**src/rtl/vehicle_sensor_cond_pkg.sv**
```systemverilog
// Shared light codes, channel state type and counter sizing for the loop-detector conditioner.
package vehicle_sensor_cond_pkg;

    localparam logic [2:0] LIGHT_RED = 3'b100;
    localparam logic [2:0] LIGHT_YEL = 3'b010;
    localparam logic [2:0] LIGHT_GRN = 3'b001;

    typedef enum logic [2:0] {
        ST_IDLE,
        ST_QUAL,
        ST_REQ,
        ST_SERVED,
        ST_FAULT
    } chan_state_e;

    function automatic int cnt_width(input int a, input int b);
        return $clog2(((a > b) ? a : b) + 1);
    endfunction

endpackage

```
**src/rtl/vehicle_sensor_cond_if.sv**
```systemverilog
// Detector/light/request bundle between the intersection controller side and the conditioner.
interface vehicle_sensor_cond_if;
    logic       north_raw;
    logic       east_raw;
    logic [2:0] north_l;
    logic [2:0] east_l;
    logic       north_s;
    logic       east_s;
    logic       north_fault;
    logic       east_fault;

    modport master (
        output north_raw, east_raw, north_l, east_l,
        input  north_s, east_s, north_fault, east_fault
    );

    modport slave (
        input  north_raw, east_raw, north_l, east_l,
        output north_s, east_s, north_fault, east_fault
    );
endinterface

```
**src/rtl/vehicle_sensor_cond_sensor_channel.sv**
```systemverilog
// One direction: 2-flop synchronizer, debounce/stuck counter and request FSM.
// Stuck-sensor detection is compiled in only when SENSOR_STUCK_EN is defined.
module sensor_channel
    import vehicle_sensor_cond_pkg::*;
#(
    parameter int DEBOUNCE_CYCLES = 4,
    parameter int STUCK_CYCLES    = 1024
) (
    input  logic clk,
    input  logic rst,
    input  logic i_raw,
    input  logic i_grn,
    output logic o_s,
    output logic o_fault
);

    localparam int CNT_W = cnt_width(DEBOUNCE_CYCLES, STUCK_CYCLES);
    localparam logic [CNT_W-1:0] DEB_LAST = CNT_W'(DEBOUNCE_CYCLES - 1);
`ifdef SENSOR_STUCK_EN
    localparam logic [CNT_W-1:0] STK_LAST = CNT_W'(STUCK_CYCLES - 1);
`endif

    logic              r_meta;
    logic              r_sync;
    chan_state_e       r_state;
    chan_state_e       w_state_next;
    logic [CNT_W-1:0]  r_cnt;
    logic [CNT_W-1:0]  w_cnt_next;
    logic              r_s;
    logic              r_fault;

    function automatic logic [CNT_W-1:0] sat_inc(input logic [CNT_W-1:0] v);
        return (v == '1) ? v : v + CNT_W'(1);
    endfunction

    always_comb begin
        w_state_next = r_state;
        w_cnt_next   = r_cnt;
        case (r_state)
            ST_IDLE: begin
                if (i_grn) begin
                    w_state_next = ST_SERVED;
                    w_cnt_next   = '0;
                end else if (r_sync) begin
                    w_state_next = (DEBOUNCE_CYCLES == 1) ? ST_REQ : ST_QUAL;
                    w_cnt_next   = CNT_W'(1);
                end
            end
            ST_QUAL: begin
                if (i_grn) begin
                    w_state_next = ST_SERVED;
                    w_cnt_next   = '0;
                end else if (!r_sync) begin
                    w_state_next = ST_IDLE;
                    w_cnt_next   = '0;
                end else if (r_cnt == DEB_LAST) begin
                    w_state_next = ST_REQ;
                end else begin
                    w_cnt_next = sat_inc(r_cnt);
                end
            end
            ST_REQ: begin
                // Only green releases a latched request; the raw line is ignored here.
                if (i_grn) begin
                    w_state_next = ST_SERVED;
                    w_cnt_next   = '0;
                end
            end
            ST_SERVED: begin
                if (!r_sync) begin
                    w_state_next = ST_IDLE;
                    w_cnt_next   = '0;
                end
`ifdef SENSOR_STUCK_EN
                else if (r_cnt == STK_LAST) begin
                    w_state_next = ST_FAULT;
                end else begin
                    w_cnt_next = sat_inc(r_cnt);
                end
`endif
            end
            ST_FAULT: begin
                if (!r_sync) begin
                    w_state_next = ST_IDLE;
                    w_cnt_next   = '0;
                end
            end
            default: begin
                w_state_next = ST_IDLE;
                w_cnt_next   = '0;
            end
        endcase
    end

    always_ff @(posedge clk) begin
        if (rst) begin
            r_meta  <= 1'b0;
            r_sync  <= 1'b0;
            r_state <= ST_IDLE;
            r_cnt   <= '0;
            r_s     <= 1'b0;
            r_fault <= 1'b0;
        end else begin
            r_meta  <= i_raw;
            r_sync  <= r_meta;
            r_state <= w_state_next;
            r_cnt   <= w_cnt_next;
            r_s     <= (w_state_next == ST_REQ);
`ifdef SENSOR_STUCK_EN
            r_fault <= (w_state_next == ST_FAULT);
`else
            r_fault <= 1'b0;
`endif
        end
    end

    assign o_s     = r_s;
    assign o_fault = r_fault;

endmodule

```
**src/rtl/vehicle_sensor_cond.sv**
```systemverilog
// Loop-detector conditioner top: two independent sensor channels plus green decode.
// Optional stuck-sensor fault detection: define SENSOR_STUCK_EN.
module vehicle_sensor_cond
    import vehicle_sensor_cond_pkg::*;
#(
    parameter int DEBOUNCE_CYCLES = 4,
    parameter int STUCK_CYCLES    = 1024
) (
    input  logic                  clk,
    input  logic                  rst,
    vehicle_sensor_cond_if.slave  bus
);

    logic w_north_grn;
    logic w_east_grn;

    assign w_north_grn = (bus.north_l == LIGHT_GRN);
    assign w_east_grn  = (bus.east_l == LIGHT_GRN);

    sensor_channel #(
        .DEBOUNCE_CYCLES (DEBOUNCE_CYCLES),
        .STUCK_CYCLES    (STUCK_CYCLES)
    ) u_north (
        .clk     (clk),
        .rst     (rst),
        .i_raw   (bus.north_raw),
        .i_grn   (w_north_grn),
        .o_s     (bus.north_s),
        .o_fault (bus.north_fault)
    );

    sensor_channel #(
        .DEBOUNCE_CYCLES (DEBOUNCE_CYCLES),
        .STUCK_CYCLES    (STUCK_CYCLES)
    ) u_east (
        .clk     (clk),
        .rst     (rst),
        .i_raw   (bus.east_raw),
        .i_grn   (w_east_grn),
        .o_s     (bus.east_s),
        .o_fault (bus.east_fault)
    );

endmodule
```
**src/flat_wrapper.sv**
```systemverilog
// flat-port wrapper written by rule: the top's interface ports become plain ports
module vehicle_sensor_cond_flat import vehicle_sensor_cond_pkg::*;
#(
    parameter int DEBOUNCE_CYCLES = 4,
    parameter int STUCK_CYCLES    = 1024
)
  (clk, rst, bus_north_raw, bus_east_raw, bus_north_l, bus_east_l, bus_north_s, bus_east_s, bus_north_fault, bus_east_fault);
  vehicle_sensor_cond_if bus_i ();
  input  logic clk;
  input  logic rst;
  input wire logic [$bits(bus_i.north_raw)-1:0] bus_north_raw;
  input wire logic [$bits(bus_i.east_raw)-1:0] bus_east_raw;
  input wire logic [$bits(bus_i.north_l)-1:0] bus_north_l;
  input wire logic [$bits(bus_i.east_l)-1:0] bus_east_l;
  output wire logic [$bits(bus_i.north_s)-1:0] bus_north_s;
  output wire logic [$bits(bus_i.east_s)-1:0] bus_east_s;
  output wire logic [$bits(bus_i.north_fault)-1:0] bus_north_fault;
  output wire logic [$bits(bus_i.east_fault)-1:0] bus_east_fault;
  assign bus_i.north_raw = bus_north_raw;
  assign bus_i.east_raw = bus_east_raw;
  assign bus_i.north_l = bus_north_l;
  assign bus_i.east_l = bus_east_l;
  assign bus_north_s = bus_i.north_s;
  assign bus_east_s = bus_i.east_s;
  assign bus_north_fault = bus_i.north_fault;
  assign bus_east_fault = bus_i.east_fault;
  vehicle_sensor_cond #(.DEBOUNCE_CYCLES(DEBOUNCE_CYCLES), .STUCK_CYCLES(STUCK_CYCLES)) u_core (.clk(clk), .rst(rst), .bus(bus_i));
endmodule
```
**config.mk**
```make
export PLATFORM = asap7
export DESIGN_NAME = vehicle_sensor_cond_flat
export DESIGN_NICKNAME = d
export VERILOG_FILES = /design/src/rtl/vehicle_sensor_cond_pkg.sv /design/src/rtl/vehicle_sensor_cond_if.sv /design/src/rtl/vehicle_sensor_cond_sensor_channel.sv /design/src/rtl/vehicle_sensor_cond.sv /design/src/flat_wrapper.sv
export SDC_FILE = /design/constraint.sdc
export NUM_CORES = 1
export LEC_CHECK = 0
export ABC_AREA = 1
export BUFFER_PORTS_ARGS = -buffer_cell BUFx4_ASAP7_75t_R
export CORE_MARGIN = 1.5
export CORE_UTILIZATION = 53
export CORNER = BC
export CTS_CLUSTER_DIAMETER = 10
export DETAILED_ROUTE_END_ITERATION = 8
export PLACE_DENSITY_LB_ADDON = 0.3
export RECOVER_POWER = 25
export SYNTH_ARGS = -nofsm -noshare
export SYNTH_HDL_FRONTEND = slang
export SYNTH_HIERARCHICAL = 1
export SYNTH_MINIMUM_KEEP_SIZE = 0
export SYNTH_SLANG_ARGS = --single-unit
```
**constraint.sdc**
```tcl
# times in ps, capacitances in fF
create_clock -name clk -period 540 [get_ports clk]
set_clock_uncertainty 20 [all_clocks]
set_input_delay 27 -clock clk [delete_from_list [all_inputs] [get_ports clk]]
set_output_delay 27 -clock clk [all_outputs]
set_load 10 [all_outputs]
```
Yosys cells after proc, flatten, opt, wreduce, memory -nomap -nowiden
Cells that the tools add are included.
{ "totals": {"ff_bits": 34, "input_bits": 10, "output_inout_bits": 4, "elab_cells": 78} }
{ "classes": {"addsub": 2, "n_eq_ne": 26, "muxes": 34, "reduce_logical": 6} }
{ "ops": {"columns": ["op", "n"], "rows": [
  ["11-bit 2-to-1 mux", 16],
  ["11-bit one-hot mux with 4 select lines", 2],
  ["3-bit 2-to-1 mux", 14],
  ["3-bit one-hot mux with 4 select lines", 2],
  ["11-bit by 1-bit adder with 11-bit output, second input constant", 2],
  ["11-bit == test, second input constant", 2],
  ["11-bit by 2-bit == test with 1-bit output, second input constant", 2],
  ["3-bit by 2-bit == test with 1-bit output, second input constant", 6],
  ["4-bit inequality test, second input constant", 4],
  ["3-bit by 1-bit == test with 1-bit output, second input constant", 4],
  ["5-bit AND reduction", 2],
  ["2-bit inequality test, second input constant", 4],
  ["3-bit == test, second input constant", 2],
  ["3-bit logical NOT", 2],
  ["3-bit inequality test, second input constant", 2],
  ["2-bit OR reduction", 2]
]} }

Logic depth before layout (Yosys ltp)
Gate-level depths: netlist of run 1.
{ "logic_depth": {"depth_word": 6, "mapped_depth": 11, "depth_no_buf": 11} }

Modules after synthesis
Netlist of run 1, hierarchy kept.
{ "by_module_without_submodules": {"columns": ["module", "instances", "cells_each", "area_per_inst_um2", "seq_area_each_um2"], "rows": [
  ["sensor_channel", 2, 156, 19.231, 4.957],
  ["vehicle_sensor_cond", 1, 4, 0.700, 0.000]
]} }

Worst setup path after synthesis of run 1
Ideal clock, no wire load.
{ "synth_path": {"path_kind": "register -> register", "from": "reg u_core.u_east.r_cnt[0]", "to": "reg u_core.u_east.r_cnt[1]", "setup_ps": 11.3, "t_arrival_ps": 172.5, "required_time_ps": 508.7, "path_slack_ps": 336.3, "path_stages_with_launch": 8, "path_buffers": 0, "period_less_slack_ps": 203.7, "path_cell_list": "DFFHQNx1 NOR2x2 NAND2x2 NOR3x1 NAND3x1 AOI21x1 NAND2x1 AOI21x1"} }
{ "synth_via": {"elab_chain_len": 6, "word_cells_on_any_way": 11, "classes_between": "add/sub (1); eq/ne (4); mux (5); reduce/logical (1)"} }
{ "synth_lines": {"columns": ["item", "line_no", "rtl"], "rows": [
  ["start: declaration", "vehicle_sensor_cond_sensor_channel.sv:27", "logic [CNT_W-1:0] r_cnt;"],
  ["start signal: assignment", "vehicle_sensor_cond_sensor_channel.sv:107", "r_cnt <= w_cnt_next;"],
  ["11-bit by 1-bit adder with 11-bit output", "vehicle_sensor_cond_sensor_channel.sv:33", "return (v == '1) ? v : v + CNT_W'(1);"],
  ["11-bit 2-to-1 mux", "vehicle_sensor_cond_sensor_channel.sv:33", null],
  ["11-bit 2-to-1 mux", "vehicle_sensor_cond_sensor_channel.sv:56", "end else if (r_cnt == DEB_LAST) begin"],
  ["11-bit 2-to-1 mux", "vehicle_sensor_cond_sensor_channel.sv:53", "end else if (!r_sync) begin"],
  ["11-bit 2-to-1 mux", "vehicle_sensor_cond_sensor_channel.sv:50", "if (i_grn) begin"],
  ["11-bit one-hot mux with 4 select lines", "vehicle_sensor_cond_sensor_channel.sv:39", "case (r_state)"]
]} }
Several ways; a longest one is shown, not always the timed one. The select of a mux whose other input is x is not followed.
A chain may end at the register's enable or synchronous reset.

Worst setup path after layout of run 1
{ "layout_path": {"from": "reg u_core.u_east.r_state[0]", "to": "reg u_core.u_east.r_cnt[5]"} }
{ "layout_via": {"elab_chain_len": 4, "word_cells_on_any_way": 13, "classes_between": "eq/ne (9); mux (1); reduce/logical (3)"} }
{ "layout_lines": {"columns": ["item", "line_no", "rtl"], "rows": [
  ["start: declaration", "vehicle_sensor_cond_sensor_channel.sv:25", "chan_state_e r_state;"],
  ["start signal: assignment", "vehicle_sensor_cond_sensor_channel.sv:106", "r_state <= w_state_next;"],
  ["3-bit == test or 3-bit by 2-bit == test with 1-bit output (tied branches)", "vehicle_sensor_cond_sensor_channel.sv:39", null],
  ["2-bit OR reduction (no line)", null, null],
  ["2-bit inequality test (no line)", null, null],
  ["5-bit AND reduction (no line)", null, null]
]} }
Several ways; a longest one is shown, not always the timed one.

==> metrics.yaml, run 1 <==
floorplanning:
  rows: 31
  boundaryPins: 14
  die_h_um: 11.6
  die_width_um: 11.6
  core_area_um2: 71.4
  start_util_pct: 54.8
  dieArea_um2: 134
route:
  dr.first_iter.drc_count: 21
  wl_m3_um: 263
  vias_per_cell: 5.86
  dr.pass1.iters: 4
  wirelength_um: 544
  vias: 2308
  post_drt_wl_per_cell_um: 1.38
  drc_errors: 0
  wl_m4_um: 24
  antenna_left: 0
  drt-m2-wl_um: 236
timing:
  slew_headroom_pct: 73.7
  setup_tns_ps: 0
  setup_viol: 0
  fmax_ghz: 4.24
  finalHoldViolations: 0
  period_share_pct: 43.7
  worst_pin_slew_ps: 84.2
  rsz0062_at_grt: "no"
  drv_slew: 0
  post-route-min-period_ps: 236
worst_setup_path:
  cp_data_required_time_ps: 549
  worstPathArrival_ps: 245
  cpMaxStageDelayCell: "DFFHQNx1"
  cp_max_fo: 8
  reg2reg_to: "u_core/u_east/r_cnt[5]"
  end_kind: "flip-flop"
  cpMostUsedCell: "NAND2x1"
  r2r_start: "u_core/u_east/r_state[0]"
  startpoint_type: "flip-flop"
  r2r_slack_ps: 304
  critPathKind: "flip-flop to flip-flop"
  worst-path-buf-inv: 1
  reg2regPathDepth: 8
  cp_slowest_stage_delay_ps: 76
  critical_path.top_delay_family: "flip-flops"
  crit_chain: "INVx1 > NOR2x2 > NAND2x1 > NAND2x1 > NOR3x2 > AOI21x1 > NAND2x1 > AOI21x1"
yosys:
  ys_seq_area_share_pct: 25.3
  synth_commonest_cells: "46 x NAND2x1, 44 x NOR2x1, 40 x INVx1"
  avgSynthCellArea_um2: 0.124
  ys.warnings.count: 35
  synthFlopType: "DFFHQNx1"
  ys_ff_latch: 34
  async_reset_ff_share_pct: 0
  synthTopCellsByArea: "DFFHQNx1 25%, NAND2x1 10%, NOR2x1 9.8%"
  synth_cell_types: 27
  synth_top_cell_area_share_pct: 25.3
  netlist_instances: 316
  syn_area_um2: 39.2
  yosysTopAreaCell: "DFFHQNx1"
  yosysMostFrequentCell: "NAND2x1"
  synthesis.nets: 326
placed_design:
  port_buffers: 11
  gp_congestion: 0.520
  dp_hpwl_um: 443
  place_inst: 379
global_routing:
  grt_use_total_pct: 5.34
  overflow: 0
  grt_pass1_vias: 2263
  grt_max_degree: 13
  grt_pass1_wl_um: 978
clock_tree:
  cts_root_buffer: "BUFx2"
  hold_buffers: 7
  htree_num_levels: 2
  cts_tree: "built"
  clk_latency_ps: 40
  cts.path.max_buffers: 2
  postCtsSetupRepairBufs: 0
  cts.clk_slew.worst_paths_ps: 28
  post_cts_resized: 0
  cts_inserted_buffers: 5
  cts_sinks: 34
finish:
  final_core_util_pct: 58.4
  drive_gt1_share_pct: 28.6
  final_nets: 341
  final-seq-area_um2: 9.91
  syn2layout_area_growth_pct: 6.40
  n_antenna_cell: 0
  multi_input_area_um2: 24.9
  fin_cells: 394
  fillCellCount: 385
min_path:
  hp-class: "input port to flip-flop"
  min_path_cells: 4
  whs_endpoint: "u_core/u_east/r_meta"
  holdCritStartpoint: "bus_east_raw"
run:
  maxCapViolCount: 0
pwr:
  power_density_nw_per_um2: 6070
  p_leak_nw: 25.4
  ir_worst_vdd_mv: 1.65
  power.total_mw: 0.253
status:
  status: "complete, no violations"
==> worst max-delay path by stage <==
stage / slack, ps / to / start / cells after the start
4_1_cts: 304 / u_core/u_east/r_cnt[5] / u_core/u_east/r_state[0] / 8
3_3_place_gp: 308 / u_core/u_east/r_cnt[2] / bus_east_l[0] / 12
5_1_grt: 294 / u_core/u_east/r_cnt[5] / u_core/u_east/r_state[0] / 8
3_5_place_dp: 306 / u_core/u_east/r_cnt[2] / u_core/u_east/r_state[0] / 8
6_report: 304 / u_core/u_east/r_cnt[5] / u_core/u_east/r_state[0] / 8
2_1_floorplan: 336 / u_core/u_east/r_cnt[1] / u_core/u_east/r_cnt[0] / 7
==> layer usage <==
layer,track usage [%],up-vias,part of all wire [%]
M7,0,-,0
M6,0,0,0
M5,1.91,0,3.5
M4,1.23,16,4.4
M3,10.6,55,48
M2,12.2,1244,43
M1,-,993,-
==> cell families after synthesis <==
| kind of cell | after synthesis | share of synthesized area [%] |
|---|---|---|
| AOI/OAI and AO/OA | 44 | 13.5 |
| xor gates and xnor gates | 10 | 4.10 |
| buffers and inverters | 66 | 10.8 |
| DFF | 34 | 25.3 |
| other | 2 | 0.223 |
| and+or+nand+nor | 160 | 46.1 |
==> area by class of cell <==
cell class              count  area share, %
repair buffers             18           3.71
tie cells                   2          0.210
clock inverters             3          0.595
flip-flops and latches     34           23.8
clock buffers               5          0.875
inverters                  56           6.79
multi-input cells         214           59.7
well taps                  62           4.34
==> flip-flops by register name, indices dropped and copies added (netlist names) <==
name and cells:
u_core/u_north/r_sync 1, u_core/u_east/r_sync 1, u_core/u_east/r_meta 1, u_core/u_north/o_s 1, u_core/u_north/r_cnt 11, u_core/u_north/r_meta 1, u_core/u_north/r_state 3, u_core/u_east/o_s 1
u_core/u_east/r_state 3, u_core/u_east/r_cnt 11
==> layout by cell type (no fill, tap or decap) <==
| cell | synthesis | final |
|---|---|---|
| XOR2x2 | 10 | 10 |
| AO32x1 | 2 | 2 |
| INVx1 | 40 | 40 |
| NOR3x1 | 2 | 2 |
| INVx3 | 2 | 4 |
| AND3x1 | 10 | 10 |
| AO221x1 | 4 | 4 |
| NOR3x2 | 4 | 4 |
| AND2x2 | 10 | 10 |
| AOI22x1 | 2 | 2 |
| NAND2x1 | 46 | 46 |
| OAI21x1 | 14 | 14 |
| INVx5 | 0 | 1 |
| NOR2x1 | 44 | 45 |
| TIELOx1 | 2 | 2 |
| AND2x4 | 4 | 4 |
| AOI21x1 | 20 | 20 |
| NAND2x2 | 6 | 6 |
| INVx2 | 10 | 10 |
| BUFx2 | 4 | 15 |
| OA21x2 | 2 | 2 |
| BUFx4 | 0 | 8 |
| NAND3x2 | 2 | 2 |
| NAND3x1 | 16 | 16 |
| INVx4 | 4 | 4 |
| NOR2x2 | 16 | 15 |
| DFFHQNx1 | 34 | 34 |
==> tightest hold or removal path, stage by stage <==
cell and delay, ps:
BUFx2 10, BUFx4 17, BUFx2 12, AND2x2 13
==> where the power goes <==
group / switching [mW] / internal, mW / total, mW
clock: 0.0375 / 0.0162 / 0.0537
sequential: 0.00954 / 0.102 / 0.112
combinational: 0.0561 / 0.0313 / 0.0875
==> per-stage QoR <==
| step | setup slack (ps) | instance area [um2] | hold slack (ps) |
|---|---|---|---|
| after floorplan | 336 | 39.2 | 9.15 |
| after global placement | 308 | 40.7 | 13.1 |
| after detailed placement | 306 | 40.7 | 13.1 |
| after CTS | 304 | 41.8 | 3.86 |
| after global routing | 294 | 41.7 | 2.47 |
| final | 304 | 41.7 | 5.34 |
No activity file was read; power rests on OpenSTA's default activity.
==> inputs of run 2 (changes only) <==
==> constraint.sdc (replaced) <==
# times in ps, capacitances in fF
create_clock -name clk -period 220 [get_ports clk]
set_clock_uncertainty 20 [all_clocks]
set_input_delay 11 -clock clk [delete_from_list [all_inputs] [get_ports clk]]
set_output_delay 11 -clock clk [all_outputs]
set_load 10 [all_outputs]
==> metrics.yaml, run 2 (synthesized netlist as in run 1, its figures left out) <==
timing:
  holdWs_ps: 0.672  # -4.67 ps
  setup_tns_ps: 0  # unchanged
  setup_slack_ps: 9.69  # -294 ps
  slew_headroom_pct: 82.2  # +8.5 points
  period_share_pct: 95.6  # +52 points
  finalHoldViolations: 0  # unchanged
  post-route-min-period_ps: 210  # -25.7 ps
  worst_pin_slew_ps: 57.0  # -27.2 ps
  setup_viol: 0  # unchanged
  fmax_ghz: 4.75  # +12%
  rsz0062_at_grt: "no"
  drv_slew: 0  # unchanged
route:
  dr.pass1.iters: 4  # unchanged
  vias: 2395  # +3.8%
  vias_per_cell: 5.77  # -1.5%
  antenna_left: 0  # unchanged
  wirelength_um: 570  # +4.8%
  drc_errors: 0  # unchanged
  dr.first_iter.drc_count: 35  # +67%
  post_drt_wl_per_cell_um: 1.37  # -0.52%
global_routing:
  overflow: 0  # unchanged
  grt_pass1_vias: 2354  # +4.0%
  grt_use_total_pct: 5.58  # +0.24 points
  grt_max_degree: 13  # unchanged
  grt_pass1_wl_um: 1010  # +3.7%
floorplanning:
  die_width_um: 11.6  # unchanged
  die_h_um: 11.6  # unchanged
  rows: 31  # unchanged
  core_area_um2: 71.4  # unchanged
  start_util_pct: 54.8  # unchanged
  boundaryPins: 14  # unchanged
  dieArea_um2: 134  # unchanged
finish:
  drive_gt1_share_pct: 33.4  # +4.8 points
  final_common_cell: "NAND2x1"
  largestRegisters: "u_core/u_east/r_cnt: 11 flops, u_core/u_north/r_cnt: 11 flops"
  fillCellCount: 409  # +6.2%
  syn2layout_area_growth_pct: 13.1
  layout_common_cells: "46 x NAND2x1, 44 x NOR2x1, 40 x INVx1"
  final_nets: 362  # +6.2%
  n_antenna_cell: 0  # unchanged
clock_tree:
  cts.clk_slew.worst_paths_ps: 26  # -2 ps
  htree_num_levels: 2  # unchanged
  cts_tree: "built"
  clk_latency_ps: 38  # about the same
  cts_inserted_buffers: 5  # unchanged
  cts.path.max_buffers: 2  # unchanged
  cts_sinks: 34  # unchanged
  cts_root_buffer: "BUFx2"
worst_setup_path:
  cp_max_fo: 6  # -2
  worstPathArrival_ps: 220  # -25 ps
  critPathKind: "flip-flop to flip-flop"
  startpoint_type: "flip-flop"
  end_kind: "flip-flop"
  cp_data_required_time_ps: 230  # -319 ps
placed_design:
  port_buffers: 11  # unchanged
  gp_congestion: 0.522  # +0.37%
  dp_hpwl_um: 449  # +1.5%
  pre_cts_slack_ps: 3.87  # -303 ps
status:
  status: "complete, no violations"
min_path:
  hp-class: "input port to flip-flop"
pwr:
  power_density_nw_per_um2: 15300  # +150%
  p_leak_nw: 29.1  # +15%
  ir_worst_vdd_mv: 4.25  # +160%
run:
  maxCapViolCount: 0  # unchanged
run 2: through the flow:
step	util [%]	std cells	power [mW]	cell area, um2
floorplan	-	316	0.484	39.2
CTS	61.5	412	0.669	43.9
detailed placement	59.6	396	0.514	42.5
global placement	59.6	396	0.512	42.5
finish	62.0	415	0.677	44.3
global route	62.0	415	0.698	44.3
run 2: layout make-up:
type	count	area [um2]	share of cell area, %
Clock buffer	7	0.671	1.51
Clock inverter	1	0.102	0.230
Inverter	56	2.83	6.39
Multi-Input combinational cell	214	24.9	56.3
Sequential cell	34	9.93	22.4
Tap cell	62	1.81	4.08
Tie cell	2	0.0875	0.198
Timing Repair Buffer	39	3.92	8.86
run 2: worst paths after layout:
check	from	end	slack (ps)	cells after the start
setup / recovery	u_core/u_east/r_cnt[1]	u_core/u_east/r_cnt[0]	10	8
hold / removal	rst	u_core/u_north/r_cnt[0]	0.7	5
setup reg to reg	u_core/u_east/r_cnt[1]	u_core/u_east/r_cnt[0]	10	8
hold reg to reg	u_core/u_east/r_meta	u_core/u_east/r_sync	14	1
run 2: worst max-delay path: stages (launching register included):
cell      delay [ps]
DFFHQNx1          52
NOR2x2            20
INVx2             12
NOR2x1            10
NAND3x1           22
NAND3x1           13
OAI21x1           29
OAI21x1           13
NOR2x1             9
run 2: report_power, final:
part | switching (mW) | internal (mW)
clock network | 0.0876 | 0.0711
registers | 0.0105 | 0.251
logic | 0.158 | 0.0986
total | 0.256 | 0.421
run 2: repair_timing:
item	4_1_cts	5_1_grt
hold buffers	8	0
resized for setup	0	1
setup endpoints to repair	0	13
setup buffers	0	3
hold endpoints to repair	14	0
run 2: routing by layer:
metal	vias to the layer above	GRT usage [%]	wire, um
M7	-	0	0
M6	0	0	0
M5	0	1.82	20
M4	15	1.20	24
M3	68	11.2	286
M2	1277	12.8	239
M1	1035	-	-
==> inputs of run 3 (changes only) <==
--- a/config.mk
+++ b/config.mk
@@ -6,12 +6,14 @@
 export NUM_CORES = 1
 export LEC_CHECK = 0
 export ABC_AREA = 1
-export BUFFER_PORTS_ARGS = -buffer_cell BUFx4_ASAP7_75t_R
 export CORE_MARGIN = 1.5
 export CORE_UTILIZATION = 53
 export CORNER = BC
 export CTS_CLUSTER_DIAMETER = 10
 export DETAILED_ROUTE_END_ITERATION = 8
+export DONT_BUFFER_PORTS = 1
+export GPL_TIMING_DRIVEN = 0
+export HOLD_SLACK_MARGIN = 15.0
 export PLACE_DENSITY_LB_ADDON = 0.3
 export RECOVER_POWER = 25
 export SYNTH_ARGS = -nofsm -noshare
==> metrics.yaml, run 3 (synthesized netlist as in run 1, its figures left out) <==
status:
  status: "complete, no violations"
worst_setup_path:
  critPathKind: "flip-flop to flip-flop"
  cp_max_fo: 6  # unchanged
  r2r_start: "u_core/u_east/r_cnt[0]"
  startpoint: "u_core/u_east/r_cnt[0]"
  cp_data_required_time_ps: 228  # about the same
  reg2regPathDepth: 8  # unchanged
  startpoint_type: "flip-flop"
  worstPathArrival_ps: 224  # +4 ps
  end_kind: "flip-flop"
clock_tree:
  clk_latency_ps: 39  # about the same
  cts_tree: "built"
  cts.path.max_buffers: 2  # unchanged
  cts_inserted_buffers: 5  # unchanged
  htree_num_levels: 2  # unchanged
  cts_sinks: 34  # unchanged
  cts.clk_slew.worst_paths_ps: 25  # about the same
  cts_root_buffer: "BUFx2"
route:
  wl_m3_um: 284  # -0.70%
  vias: 2433  # +1.6%
  drt-m2-wl_um: 244  # +2.1%
  post_drt_wl_per_cell_um: 1.40  # +1.9%
  dr.pass1.iters: 3  # -1
  drc_errors: 0  # unchanged
  wirelength_um: 582  # +2.1%
  highest_layer: "M5"
  wl_m4_um: 33  # +38%
  dr.first_iter.drc_count: 47  # +34%
  vias_per_cell: 5.85  # +1.3%
  antenna_left: 0  # unchanged
placed_design:
  gp_congestion: 0.516  # -1.1%
  port_buffers: 0  # -11
  dp_hpwl_um: 439  # -2.4%
  place_inst: 378  # -4.5%
finish:
  n_antenna_cell: 0  # unchanged
  fin_cells: 416  # +0.24%
  syn2layout_area_growth_pct: 12.7
  largestRegisters: "u_core/u_east/r_cnt: 11 flops, u_core/u_north/r_cnt: 11 flops"
  layout_common_cells: "46 x NAND2x1, 44 x NOR2x1, 40 x INVx1"
  final_nets: 363  # +0.28%
  final_common_cell: "NAND2x1"
  drive_gt1_share_pct: 34.2  # +0.75 points
timing:
  fmax_ghz: 4.65  # -2.3%
  post-route-min-period_ps: 215  # +4.95 ps
  finalHoldViolations: 0  # unchanged
  worst_pin_slew_ps: 64.9  # +7.84 ps
  slew_headroom_pct: 79.7  # -2.4 points
  rsz0062_at_grt: "yes"
  period_share_pct: 97.8  # +2.2 points
  drv_slew: 0  # unchanged
  setup_viol: 0  # unchanged
pwr:
  ir_worst_vdd_mv: 3.78  # -11%
  power.total_mw: 0.676  # -0.10%
  power_density_nw_per_um2: 15300  # +0.23%
  p_leak_nw: 28.6  # -1.7%
floorplanning:
  dieArea_um2: 134  # unchanged
  die_h_um: 11.6  # unchanged
  rows: 31  # unchanged
  start_util_pct: 54.8  # unchanged
  die_width_um: 11.6  # unchanged
  core_area_um2: 71.4  # unchanged
  boundaryPins: 14  # unchanged
global_routing:
  overflow: 0  # unchanged
  grt_pass1_wl_um: 1010  # -0.39%
  grt_pass1_vias: 2395  # +1.7%
  grt_max_degree: 11  # -2
  grt_use_total_pct: 5.57  # -0.014 points
min_path:
  hp-class: "input port to flip-flop"
  min_path_cells: 8  # +3
  holdCritStartpoint: "bus_north_l[0]"
run:
  maxCapViolCount: 0  # unchanged
==> run 3: cell types whose count changed in the layout (fill, tap and decap cells not counted) <==
cell	previous run	this run
INVx5	1	0
BUFx4f	0	1
BUFx4	11	0
BUFx12f	0	2
DFFHQNx1	33	31
BUFx6f	8	6
BUFx3	12	0
BUFx2	14	38
DFFHQNx2	1	3
==> run 3: per-layer routing <==
layer,vias up,GRT usage (%)
M7,-,0
M6,0,0
M5,0,1.91
M4,14,0.999
M3,73,11.2
M2,1309,12.9
M1,1037,-
==> run 3: cell type report <==
type                            instances  area, um2
Fill cell                             408       27.3
Tap cell                               62       1.81
Multi-Input combinational cell        214       24.9
Tie cell                                2     0.0875
Buffer                                 10       1.40
Sequential cell                        34       9.96
Inverter                               56       2.83
Clock buffer                            8      0.787
Timing Repair Buffer                   30       2.33
==> run 3: timing repair <==
item	4_1_cts	5_1_grt
pin swaps	1	3
gates resized for setup	0	3
hold buffers	28	0
setup buffers	0	2
endpoints found under the setup margin	1	22
hold endpoints to repair	34	0
==> run 3: stage by stage <==
step                setup TNS (ps)  utilization [%]  hold WS [ps]  area (um2)  worst slack [ps]
floorplan                        0                -         -6.85        39.2              16.3
global placement                 0             57.4         -6.77        41.0              1.75
detailed placement               0             57.4         -6.66        41.0            0.0205
CTS                              0             61.3          17.8        43.8              1.44
global route                 -1.33             61.8          20.4        44.1            -0.837
finish                           0             61.8          19.6        44.1              4.74
==> run 3: path summary, 6_finish.rpt <==
check / endpoint / slack (ps)
max: u_core/u_east/r_cnt[10] / 5
min: u_core/u_north/r_cnt[0] / 20
max reg2reg: u_core/u_east/r_cnt[10] / 5
min reg2reg: u_core/u_north/r_sync / 24
==> run 3: power by group <==
part	switching (mW)	leakage, nW	internal (mW)
Clock	0.0828	0.576	0.0779
Combinational	0.155	22.3	0.0951
Sequential	0.0129	5.68	0.252
==> run 3: worst max-delay path, stage by stage, from the launching register on <==
cell and delay [ps]:
DFFHQNx2 52, NOR2x2 19, NAND2x2 20, NOR2x2 13
NAND3x1 16, NOR2x1 11, OAI21x1 29, NAND2x1 12
AOI21x1 10
